## config.mk

```make
export PLATFORM = ihp-sg13g2
export DESIGN_NAME = pipelined_adder
export DESIGN_NICKNAME = d
export VERILOG_FILES = /design/src/rtl/pipelined_adder.sv
export SDC_FILE = /design/constraint.sdc
export NUM_CORES = 1
export LEC_CHECK = 0
export ABC_AREA = 1
export BUFFER_PORTS_ARGS = -buffer_cell sg13g2_buf_2
export CELL_PAD_IN_SITES_DETAIL_PLACEMENT = 2
export CELL_PAD_IN_SITES_GLOBAL_PLACEMENT = 2
export CORE_AREA = 22 22 170 173
export CTS_CLUSTER_DIAMETER = 200
export DETAILED_ROUTE_END_ITERATION = 10
export DIE_AREA = 0 0 192 195
export MAX_ROUTING_LAYER = Metal4
export PLACE_DENSITY = 0.82
export RECOVER_POWER = 25
export SETUP_SLACK_MARGIN = 0.1
export SYNTH_ARGS = -nofsm -noshare
export SYNTH_HDL_FRONTEND = slang
export SYNTH_SLANG_ARGS = --single-unit
```

## constraint.sdc

```tcl
create_clock -name clk -period 1.1 [get_ports clk]
set_input_delay 0.055 -clock clk [delete_from_list [all_inputs] [get_ports clk]]
set_output_delay 0.055 -clock clk [all_outputs]
set_load 0.03 [all_outputs]
```

## src/rtl/pipelined_adder.sv

```systemverilog
// WIDTH-bit adder with carry-in, split into STAGES ripple-carry chunks with valid/ready on both sides.
// Define ADD_SUB_EN to add a 'sub' input that turns the block into an adder/subtractor.
module pipelined_adder #(
    parameter int WIDTH  = 16,
    parameter int STAGES = 4
) (
    input  logic             clk,
    input  logic             rst,
    input  logic             in_valid,
    output logic             in_ready,
    input  logic [WIDTH-1:0] a,
    input  logic [WIDTH-1:0] b,
    input  logic             c_in,
`ifdef ADD_SUB_EN
    input  logic             sub,
`endif
    output logic             out_valid,
    input  logic             out_ready,
    output logic [WIDTH-1:0] sum,
    output logic             c_out,
    output logic             ovf
);
    localparam int CW = WIDTH / STAGES;

    logic [STAGES-1:0] vld_q, vld_d;
    logic [STAGES-1:0] cy_q, cy_d;
    logic [STAGES-1:0] am_q, am_d;
    logic [STAGES-1:0] bm_q, bm_d;
    logic [WIDTH-1:0]  opa_q [STAGES];
    logic [WIDTH-1:0]  opa_d [STAGES];
    logic [WIDTH-1:0]  opb_q [STAGES];
    logic [WIDTH-1:0]  opb_d [STAGES];
    logic [WIDTH-1:0]  res_q [STAGES];
    logic [WIDTH-1:0]  res_d [STAGES];

    logic [WIDTH-1:0]  src_a   [STAGES];
    logic [WIDTH-1:0]  src_b   [STAGES];
    logic [WIDTH-1:0]  src_res [STAGES];
    logic [STAGES-1:0] src_c, src_am, src_bm, src_v;
    logic [CW:0]       chunk   [STAGES];
    logic [WIDTH-1:0]  b_eff;
    logic              c_eff;
    logic              en;

    always_comb begin
        en    = !vld_q[STAGES-1] || out_ready;
        b_eff = b;
        c_eff = c_in;
`ifdef ADD_SUB_EN
        // a - b - c_in == a + ~b + ~c_in modulo 2^WIDTH, with c_out meaning "no borrow"
        if (sub) begin
            b_eff = ~b;
            c_eff = ~c_in;
        end
`endif
        src_a[0]   = a;
        src_b[0]   = b_eff;
        src_res[0] = '0;
        src_c[0]   = c_eff;
        src_am[0]  = a[WIDTH-1];
        src_bm[0]  = b_eff[WIDTH-1];
        src_v[0]   = in_valid;
        for (int k = 1; k < STAGES; k++) begin
            src_a[k]   = opa_q[k-1];
            src_b[k]   = opb_q[k-1];
            src_res[k] = res_q[k-1];
            src_c[k]   = cy_q[k-1];
            src_am[k]  = am_q[k-1];
            src_bm[k]  = bm_q[k-1];
            src_v[k]   = vld_q[k-1];
        end

        vld_d = vld_q;
        cy_d  = cy_q;
        am_d  = am_q;
        bm_d  = bm_q;
        opa_d = opa_q;
        opb_d = opb_q;
        res_d = res_q;
        for (int k = 0; k < STAGES; k++) begin
            chunk[k] = {1'b0, src_a[k][k*CW +: CW]} + {1'b0, src_b[k][k*CW +: CW]}
                       + {{CW{1'b0}}, src_c[k]};
        end

        if (en) begin
            for (int k = 0; k < STAGES; k++) begin
                vld_d[k] = src_v[k];
                cy_d[k]  = chunk[k][CW];
                am_d[k]  = src_am[k];
                bm_d[k]  = src_bm[k];
                res_d[k] = src_res[k];
                res_d[k][k*CW +: CW] = chunk[k][CW-1:0];
                // consumed operand chunks are zeroed so their flops reduce to constants
                opa_d[k] = src_a[k];
                opb_d[k] = src_b[k];
                for (int j = 0; j <= k; j++) begin
                    opa_d[k][j*CW +: CW] = '0;
                    opb_d[k][j*CW +: CW] = '0;
                end
            end
        end
    end

    always_ff @(posedge clk) begin
        if (rst) begin
            vld_q <= '0;
            cy_q  <= '0;
            am_q  <= '0;
            bm_q  <= '0;
            for (int k = 0; k < STAGES; k++) begin
                opa_q[k] <= '0;
                opb_q[k] <= '0;
                res_q[k] <= '0;
            end
        end else begin
            vld_q <= vld_d;
            cy_q  <= cy_d;
            am_q  <= am_d;
            bm_q  <= bm_d;
            opa_q <= opa_d;
            opb_q <= opb_d;
            res_q <= res_d;
        end
    end

    assign in_ready  = en;
    assign out_valid = vld_q[STAGES-1];
    assign sum       = res_q[STAGES-1];
    assign c_out     = cy_q[STAGES-1];
    assign ovf       = (am_q[STAGES-1] == bm_q[STAGES-1]) && (sum[WIDTH-1] != am_q[STAGES-1]);

endmodule
```

==> results by group, run 1 <==
Route
  • DRT antenna net count: 0
  • Routed wire per std cell: 26.86 um
  • Vias per cell: 5.398
  • DRC: 0
  • Via count: 3951
  • WL final: 19660 um
  • Drt first pass iters: 4
  • 1st-iter DRT viols: 178

Setup path
  • CP Cell Sequence: nor2b_2, inv_4, buf_1, buf_1, buf_2, o21ai_1, a21oi_1
  • Setup Crit Path Kind: reg -> reg
  • Worst Path Arrival: 1.23 ns
  • Worst-path maximum fanout: 6
  • Startpoint types: flop
  • CP Capture Type: flop
  • Crit path top cell by count: buf_1
  • Crit path required time: 1.28 ns
  • CP max stage cell: dfrbpq_2
  • Worst path max stage delay: 0.18 ns

Floorplanning
  • Die X: 192 um
  • Die area: 37440 um^2
  • Die Ht: 195 um
  • Tap Count: 0
  • IO Pins: 57
  • Row Count: 39
  • Core area: 21790 um^2
  • Initial Utilization: 0.3818

Final layout
  • Most common cell after layout, fill and taps aside: a21oi_1
  • Area Growth Syn to Fin: 34.80%
  • Final Net Count: 757
  • Cell Count, Final, Fillers Out: 732
  • Most frequent cells in the layout: a21oi_1, o21ai_1, tiehi
  • Ant. Diodes: 0
  • Fraction of final layout cells sized beyond drive strength 1: 0.1626
  • Filler Cells Inserted: 1356

Timing
  • Final hold violation count: 0
  • RSZ-0062 raised after global routing: true
  • Endpoints failing setup: 0
  • TNS Setup: 0 ns
  • Period minus WS final: 1.057 ns
  • Final Max Slew Viols: 0
  • Max-fanout violation count: 1
  • Tcrit/Tclk final: 0.9610
  • Max Clk Rate: 946.0 MHz
  • Max-Slew Margin vs Limit: 0.9102
  • Clk_skew: 0.006647 ns
  • Slew @ Worst Pin: 0.2253 ns
  • Worst hold slack: 0.01721 ns

Placement
  • Hpwl dp: 12620 um
  • Placed insts: 652
  • PortBufs: 56
  • GPL Wtd Cong: 0.6070

CTS
  • TritonCTS clock tree: built
  • CTS Sinks: 98
  • Longest Clk Path Bufs: 2
  • CTS clk-pin slew, worst paths: 0.03 ns
  • Worst-skew pair later-pin latency: 0.30 ns
  • Root Buffer: buf_8
  • H-tree depth: 4
  • TritonCTS Buffers: 17

Synth
  • Yosys top cell by area: dfrbpq_1
  • Synthesized area: 8321 um^2
  • Sequential area share after synthesis: 0.5770
  • Yosys Warn Count: 1
  • Number of synthesized register bits: 98
  • Synth top area share: 0.5770
  • Yosys cell types: 19
  • Main area contributors after synthesis: dfrbpq_1, a21oi_1, o21ai_1
  • Mapped Cells: 492
  • Avg Inst Size Synth: 16.91 um^2

Hold path
  • Worst Hold Class: in -> reg

Global route
  • Initial antenna violation count: 0
  • Largest net degree at the start of global routing: 17
  • GRT Overall Usage: 0.08894
  • Number of global-route vias before repair: 4227
  • First-pass GRT wire length: 28040 um
  • Grt total ovfl: 0

Flow run
  • Total of max-cap violations: 0

Power
  • Leakage: 724.4 nW
  • Max VDD drop: 17.30 mV
  • Power density cells: 821.6 nW/um^2

Run status
  • Failing checks: max-fanout violations
  • Status: complete, but fails checks
-- Yosys cell counts --
cell / n
a21oi_1: 102
dfrbpq_1: 98
o21ai_1: 98
inv_1: 58
nand2_1: 28
buf_2: 22
buf_1: 18
nand2_2: 13
xnor2_1: 12
xor2_1: 12
nand3_1: 9
buf_4: 4
buf_8: 4
nor2_2: 4
nor2b_1: 4
inv_2: 3
inv_4: 1
nor2b_2: 1
tiehi: 1
-- timing repair --
| action | CTS | global route |
|---|---|---|
| hold buffers | 27 | 0 |
| gates resized for setup | 11 | 30 |
| endpoints found under the hold margin | 30 | 0 |
| pin swaps | 0 | 12 |
| setup buffers | 1 | 21 |
| endpoints found under the setup margin | 11 | 25 |
-- critical path, delay by kind of cell, from the launching register on --
family                 cells  cell delay [ns]
DFF                        1             0.18
buffers and inverters      4             0.40
AOI/OAI and AO/OA          2             0.20
and+or+nand+nor            1             0.16
-- registers in the layout (all words and copies together) (netlist names) --
signal and count:
vld_q 4, opb_q 21, cy_q 4, am_q 4
bm_q 4, res_q 24, sum 16, opa_q 21
-- power breakdown --
part	total, mW	switching (mW)	internal (mW)
Clock	3.35	1.13	2.22
Sequential	5.20	0.0922	5.10
Combinational	0.673	0.393	0.280
Total	9.22	1.62	7.60
-- metrics by stage --
stage | instance area (um^2) | worst slack [ns] | utilization | power (mW)
detailed placement | 9566 | -0.01556 | 0.4389 | 5.768
global placement | 9558 | 0.1622 | 0.4386 | 5.731
global route | 11220 | -0.02418 | 0.5147 | 9.477
finish | 11220 | 0.04288 | 0.5147 | 9.215
floorplan | 9025 | 0.1579 | - | 5.571
CTS | 10890 | 0.07451 | 0.4998 | 9.187
-- cell families after synthesis --
kind of cell	after synthesis	share of synthesized area
AOI/OAI and AO/OA	200	0.2181
buffers and inverters	110	0.09987
DFF	98	0.5770
and+or+nand+nor	59	0.06236
xor gates and xnor gates	24	0.04187
other	1	0.0008722
-- final timing paths --
kind | startpoint | endpoint | slack, ns | cells after the start
worst min-delay path | a[4] | opa_q[52] | 0.02 | 3
worst max register to register | vld_q[3] | sum[14] | 0.04 | 7
worst max-delay path | vld_q[3] | sum[14] | 0.04 | 7
worst min register to register | sum[3] | sum[3] | 0.28 | 2
-- layer usage --
| layer | routed length [um] | track usage | vias to the layer above |
|---|---|---|---|
| Metal1 | - | - | 2065 |
| Metal2 | 11930 | 0.1688 | 1846 |
| Metal3 | 7505 | 0.09535 | 40 |
| Metal4 | 226 | 0.0009398 | 0 |
| Metal5 | 0 | - | - |
-- final cells by class --
class	count	area (um^2)	share of cell area
tie	98	711.2	0.06341
multi-input combinational	283	2694	0.2402
sequential	98	4817	0.4295
clock buffer	17	749.3	0.06681
inverter	62	352.0	0.03138
timing repair buffer	160	1816	0.1619
clock inverter	14	76.20	0.006794
Power figures use the tool's default switching activity.
==> inputs of run 2 (changes only) <==
ABC_AREA = default   (was 1)
CAP_MARGIN = 20   (was default)
CORE_AREA = 22 22 174 177   (was 22 22 170 173)
DIE_AREA = 0 0 196 199   (was 0 0 192 195)
PLACE_DENSITY = 0.83   (was 0.82)
==> run 2 against run 1 <==
Global-route usage is 0.34 points higher. The run still ends with max-fanout violations unresolved. Clock skew is 0.0035 ns higher. Count of clock-buffer cells in the layout stayed put. Critical endpoint is now in_ready.
==> results by group, run 2 <==
Floorplanning
  • Row Count: 40 (+2.6%)
  • Die X: 196 um (+2.1%)
  • Die area: 39000 um^2 (+4.2%)
  • Core area: 22930 um^2 (+5.2%)
  • IO Pins: 57 (unchanged)
  • Tap Count: 0 (unchanged)
  • Initial Utilization: 0.3861 (+0.004291)
  • Die Ht: 199 um (+2.1%)

Timing
  • Setup WS post-layout: 0.07653 ns (+0.03365 ns)
  • Max Clk Rate: 977.1 MHz (+3.3%)
  • TNS Setup: 0 ns (unchanged)
  • RSZ-0062 raised after global routing: true
  • Slew @ Worst Pin: 0.2532 ns (+0.02790 ns)
  • Max-Slew Margin vs Limit: 0.8990 (-0.01113)
  • Final hold violation count: 0 (unchanged)
  • Clk_skew: 0.01019 ns (+0.003540 ns)
  • Final Max Slew Viols: 0 (unchanged)
  • Tcrit/Tclk final: 0.9304 (-0.03059)
  • Endpoints failing setup: 0 (unchanged)
  • Max-fanout violation count: 1 (unchanged)
  • Period minus WS final: 1.023 ns (-0.03365 ns)

Placement
  • GPL Wtd Cong: 0.6299 (+3.8%)
  • DP Worst Slack: 0.07102 ns (+0.08658 ns)
  • PortBufs: 56 (unchanged)
  • Hpwl dp: 13360 um (+5.9%)
  • Placed inst area: 9934 um^2 (+3.9%)

Final layout
  • Design area: 11690 um^2 (+4.2%)
  • Largest register FFs: 24 (unchanged)
  • Area Growth Syn to Fin: 31.99%
  • Filler Cells Inserted: 1442 (+6.3%)
  • Area of the multi-input gates: 3429 um^2 (+27%)
  • Regs by FF count: res_q: 24 flops, opa_q: 21 flops, opb_q: 21 flops
  • Most frequent cells in the layout: nand2_1, a21oi_1, tiehi
  • Fraction of final layout cells sized beyond drive strength 1: 0.1510 (-0.01153)
  • Register Area: 4817 um^2 (unchanged)
  • Ant. Diodes: 0 (unchanged)
  • Final Net Count: 793 (+4.8%)
  • Most common cell after layout, fill and taps aside: nand2_1
  • Largest Register: res_q

Synth
  • Mapped Cells: 547 (+11%)
  • Top-count cell post-synth: nand2_1
  • Synth Flop Type: dfrbpq_1
  • Yosys Warn Count: 1 (unchanged)
  • Yosys top cell by area: dfrbpq_1
  • Number of synthesized register bits: 98 (unchanged)
  • Yosys cell types: 30 (+11)
  • Most instantiated cells after synthesis: nand2_1, a21oi_1, dfrbpq_1
  • Synth top area share: 0.5422 (-0.03475)
  • Synthesized area: 8854 um^2 (+6.4%)
  • Main area contributors after synthesis: dfrbpq_1, nand2_1, a21oi_1
  • Avg Inst Size Synth: 16.19 um^2 (-4.3%)
  • Sequential area share after synthesis: 0.5422 (-0.03475)

CTS
  • Worst-skew pair later-pin latency: 0.31 ns (about the same)
  • Root Buffer: buf_8
  • H-tree depth: 4 (unchanged)
  • TritonCTS clock tree: built
  • Longest Clk Path Bufs: 2 (unchanged)
  • CTS clk-pin slew, worst paths: 0.03 ns (about the same)
  • CTS Sinks: 98 (unchanged)
  • TritonCTS Buffers: 17 (unchanged)

Global route
  • Initial antenna violation count: 0 (unchanged)
  • Grt total ovfl: 0 (unchanged)
  • Number of global-route vias before repair: 4579 (+8.3%)
  • GRT Overall Usage: 0.09237 (+0.003425)
  • First-pass GRT wire length: 30050 um (+7.2%)
  • Largest net degree at the start of global routing: 17 (unchanged)

Flow run
  • Total of max-cap violations: 0 (unchanged)

Power
  • Psw: 1.498 mW (-7.3%)
  • Comb pwr share: 0.060 (-0.013)
  • Power density cells: 769.9 nW/um^2 (-6.3%)
  • Clock group share of total power: 0.371 (+0.008)
  • Leakage: 763.2 nW (+5.4%)
  • Pwr Total: 8.998 mW (-2.4%)
  • Pint: 7.499 mW (-1.3%)
  • Max VDD drop: 23.45 mV (+36%)
  • Switching Share: 0.1665 (-0.008853)
  • Sequential power share: 0.569 (+0.005)

Setup path
  • Worst-path maximum fanout: 6 (unchanged)
  • CP Capture Type: primary output
  • Crit path top cell by count: buf_16
  • Worst path max stage delay: 0.18 ns (about the same)
  • Worst path bufs/invs: 5 (+1)
  • Setup Crit Path Kind: reg -> out
  • CP Cell Sequence: nor2b_2, buf_8, inv_8, buf_16, buf_16, buf_16
  • Crit path required time: 1.04 ns (-0.24 ns)
  • Worst Path Arrival: 0.97 ns (-0.26 ns)
  • CP max stage cell: dfrbpq_2
  • Cell family with most CP delay: buffers and inverters
  • Startpoint types: flop

Run status
  • Failing checks: max-fanout violations
  • Status: complete, but fails checks

Route
  • Via count: 4089 (+3.5%)
  • Routed wire per std cell: 24.83 um (-7.6%)
  • 1st-iter DRT viols: 182 (+2.2%)
  • WL final: 19070 um (-3.0%)
  • DRC: 0 (unchanged)
  • DRT antenna net count: 0 (unchanged)
  • Drt first pass iters: 4 (unchanged)
  • Vias per cell: 5.324 (-1.4%)

Hold path
  • Worst Hold Class: in -> reg
[run 2: logic make-up (layout without fill, tap and decap cells)]
kind of cell,count (synthesis),in the layout,synth area share
AOI/OAI and AO/OA,132,132,0.1416
xor gates and xnor gates,26,26,0.04262
buffers and inverters,62,186,0.07398
DFF,98,98,0.5422
other,1,98,0.0008197
and+or+nand+nor,228,228,0.1988
[run 2: tightest hold or removal path: cells and delay by family]
| kind | cells | cell delay (ns) |
|---|---|---|
| buffers and inverters | 2 | 0.20 |
| AO/OA/AOI/OAI | 1 | 0.04 |
[run 2: area by class of cell]
| type | count | area share |
|---|---|---|
| sequential | 98 | 0.4122 |
| multi-input combinational | 386 | 0.2934 |
| timing repair buffer | 149 | 0.1590 |
| clock buffer | 17 | 0.06412 |
| tie | 98 | 0.06086 |
| clock inverter | 14 | 0.006521 |
| inverter | 6 | 0.003881 |
[run 2: per-stage QoR]
| stage | utilization | std cells | hold slack [ns] |
|---|---|---|---|
| global route | 0.5096 | 768 | 0.01826 |
| finish | 0.5096 | 768 | 0.02854 |
| detailed placement | 0.4331 | 698 | 0.2354 |
| global placement | 0.4331 | 698 | 0.2320 |
| CTS | 0.4993 | 762 | 0.006484 |
| floorplan | - | 644 | 0.1654 |
[run 2: worst paths after layout]
path | start | end | slack, ns | depth (start not counted)
setup / recovery | vld_q[3] | in_ready | 0.08 | 6
hold / removal | rst | res_q[23] | 0.03 | 3
setup reg to reg | vld_q[3] | res_q[27] | 0.09 | 8
hold reg to reg | opb_q[58] | opb_q[58] | 0.29 | 2
[run 2: repair_timing]
| item | 4_1_cts | 5_1_grt |
|---|---|---|
| gates resized for setup | 29 | 39 |
| setup buffers | 6 | 6 |
| pin swaps | 3 | 5 |
| hold buffers | 27 | 0 |
| cloned | 0 | 0 |
| endpoints found under the hold margin | 26 | 0 |
| setup endpoints to repair | 40 | 76 |
[run 2: power by group through the flow]
stage	logic [mW]	clock network, mW	registers [mW]
2_1_floorplan	0.333	0	5.12
5_1_grt	0.606	3.55	5.13
3_3_place_gp	0.424	0	5.14
4_1_cts	0.518	3.40	5.11
3_5_place_dp	0.440	0	5.15
6_report	0.540	3.34	5.12
[run 2: per-layer routing]
layer	up-vias	wire length, um	GRT usage
Metal5	-	0	-
Metal1	2190	-	-
Metal2	1874	10930	0.1742
Metal3	25	7994	0.1003
Metal4	0	144	0
==> inputs of run 3 (changes only) <==
==> constraint.sdc (replaced) <==
create_clock -name clk -period 1.1 [get_ports clk]
set_input_delay 0.055 -clock clk [delete_from_list [all_inputs] [get_ports clk]]
set_output_delay 0.055 -clock clk [all_outputs]
set_load 0.01 [all_outputs]
==> run 3 against run 2 <==
The run still ends with max-fanout violations unresolved. Wire length increased by 7.7%. Via count increased by 2.0%. Sequential share of layout area increased by 0.38 points. Non-clock buffer count rose by 7. Fmax fell by 1.5%. Critical endpoint is now am_q[3]. Largest power group unchanged.
==> results by group, run 3 (synthesized netlist as in run 2, its figures left out) <==
Timing
  • Endpoints failing setup: 0 (unchanged)
  • Clk_skew: 0.01520 ns (+0.005010 ns)
  • Tcrit/Tclk final: 0.9445 (+0.01410)
  • Period minus WS final: 1.039 ns (+0.01552 ns)
  • Worst hold slack: 0.03775 ns (+0.009204 ns)
  • Final hold violation count: 0 (unchanged)
  • RSZ-0062 raised after global routing: true
  • Max-fanout violation count: 1 (unchanged)
  • Max Clk Rate: 962.5 MHz (-1.5%)
  • Final Max Slew Viols: 0 (unchanged)
  • Max-Slew Margin vs Limit: 0.9000 (+0.0009560)
  • Slew @ Worst Pin: 0.2508 ns (-0.002397 ns)

Global route
  • Initial antenna violation count: 0 (unchanged)
  • Grt total ovfl: 0 (unchanged)
  • First-pass GRT wire length: 29550 um (-1.7%)
  • Largest net degree at the start of global routing: 17 (unchanged)
  • GRT Overall Usage: 0.08996 (-0.002403)
  • Number of global-route vias before repair: 4585 (+0.13%)

Floorplanning
  • IO Pins: 57 (unchanged)
  • Die Ht: 199 um (unchanged)
  • Row Count: 40 (unchanged)
  • Core area: 22930 um^2 (unchanged)
  • Tap Count: 0 (unchanged)
  • Die area: 39000 um^2 (unchanged)
  • Initial Utilization: 0.3861 (unchanged)
  • Die X: 196 um (unchanged)

Final layout
  • Largest Register: res_q
  • Largest register FFs: 24 (unchanged)
  • Utilization after layout: 0.5051 (-0.004510)
  • Fraction of final layout cells sized beyond drive strength 1: 0.1355 (-0.01556)
  • Regs by FF count: res_q: 24 flops, opa_q: 21 flops, opb_q: 21 flops
  • Area Growth Syn to Fin: 30.82%
  • Most common cell after layout, fill and taps aside: nand2_1
  • Most frequent cells in the layout: nand2_1, a21oi_1, tiehi
  • Cell Count, Final, Fillers Out: 775 (+0.91%)
  • Ant. Diodes: 0 (unchanged)
  • Final Net Count: 800 (+0.88%)

Run status
  • Failing checks: max-fanout violations
  • Status: complete, but fails checks

Placement
  • PortBufs: 56 (unchanged)
  • Hpwl dp: 13840 um (+3.6%)
  • GPL Wtd Cong: 0.6331 (+0.51%)
  • Placed insts: 698 (unchanged)

Route
  • Drt first pass iters: 4 (unchanged)
  • DRC: 0 (unchanged)
  • DRT antenna net count: 0 (unchanged)
  • Routed wire per std cell: 26.50 um (+6.7%)
  • Vias per cell: 5.383 (+1.1%)
  • WL final: 20540 um (+7.7%)
  • Via count: 4172 (+2.0%)
  • 1st-iter DRT viols: 202 (+11%)

CTS
  • H-tree depth: 4 (unchanged)
  • TritonCTS Buffers: 17 (unchanged)
  • Worst-skew pair later-pin latency: 0.31 ns (about the same)
  • CTS clk-pin slew, worst paths: 0.03 ns (about the same)
  • Root Buffer: buf_8
  • TritonCTS clock tree: built
  • CTS Sinks: 98 (unchanged)
  • Longest Clk Path Bufs: 2 (unchanged)

Flow run
  • Total of max-cap violations: 0 (unchanged)

Setup path
  • CP max stage cell: dfrbpq_2
  • R2r startpoint: vld_q[3]
  • Worst path bufs/invs: 4 (-1)
  • Crit path required time: 1.27 ns (+0.23 ns)
  • Setup Crit Path Kind: reg -> reg
  • Worst path max stage delay: 0.18 ns (about the same)
  • Startpoint types: flop
  • CP Cell Sequence: nor2b_2, buf_8, inv_8, buf_1, buf_2, nand2_1, a21oi_1
  • Worst Path Arrival: 1.21 ns (+0.24 ns)
  • Worst-path maximum fanout: 7 (+1)
  • CP Capture Type: flop
  • CP Launch Point: vld_q[3]
  • Cell family with most CP delay: buffers and inverters

Power
  • Max VDD drop: 17.01 mV (-27%)
  • Leakage: 769.9 nW (+0.89%)
  • Power density cells: 777.8 nW/um^2 (+1.0%)
  • Pwr Total: 9.009 mW (+0.13%)

Hold path
  • Worst Hold Class: in -> reg
  • Worst hold start: a[0]
[run 3: power by group]
| part | total, mW | internal, mW | switching, mW |
|---|---|---|---|
| sequential | 5.12 | 5.03 | 0.0864 |
| clock | 3.35 | 2.22 | 1.13 |
| combinational | 0.537 | 0.243 | 0.294 |
| total | 9.01 | 7.49 | 1.51 |
[run 3: what timing repair did]
| action | in CTS | in global routing |
|---|---|---|
| setup buffers | 3 | 17 |
| hold endpoints to repair | 26 | 0 |
| hold buffers | 26 | 0 |
| resized for setup | 17 | 33 |
| endpoints found under the setup margin | 31 | 51 |
| pin swaps | 2 | 8 |
[run 3: worst min-delay path: stages]
cell and delay, ns:
buf_2 0.07, xnor2_1 0.08, nand2_1 0.05, a21oi_1 0.05
[run 3: routing by layer]
metal | GRT usage | wire (um)
Metal2 | 0.1703 | 12100
Metal3 | 0.09726 | 8265
Metal4 | 0 | 175
Metal5 | - | 0
[run 3: stage by stage]
stage / worst slack, ns / setup TNS, ns / area, um^2
2_1_floorplan: 0.2392 / 0 / 9558
3_3_place_gp: 0.1174 / 0 / 9928
3_5_place_dp: 0.05291 / 0 / 9928
4_1_cts: 0.07516 / 0 / 11310
5_1_grt: -0.01224 / -0.01475 / 11580
6_report: 0.06102 / 0 / 11580
[run 3: cell type report]
class	count	area, um^2
fillers	1441	11350
tie cells	98	711.2
inverters	6	45.36
clock buffers	17	749.3
clock inverters	14	76.20
repair buffers	156	1778
multi-input cells	386	3404
flip-flops and latches	98	4819
[run 3: final timing paths]
path                                   to  slack (ns)  depth (start not counted)
worst max-delay path              am_q[3]        0.06                          7
worst min-delay path            res_q[48]        0.04                          4
worst max register to register    am_q[3]        0.06                          7
worst min register to register     sum[2]        0.29                          2
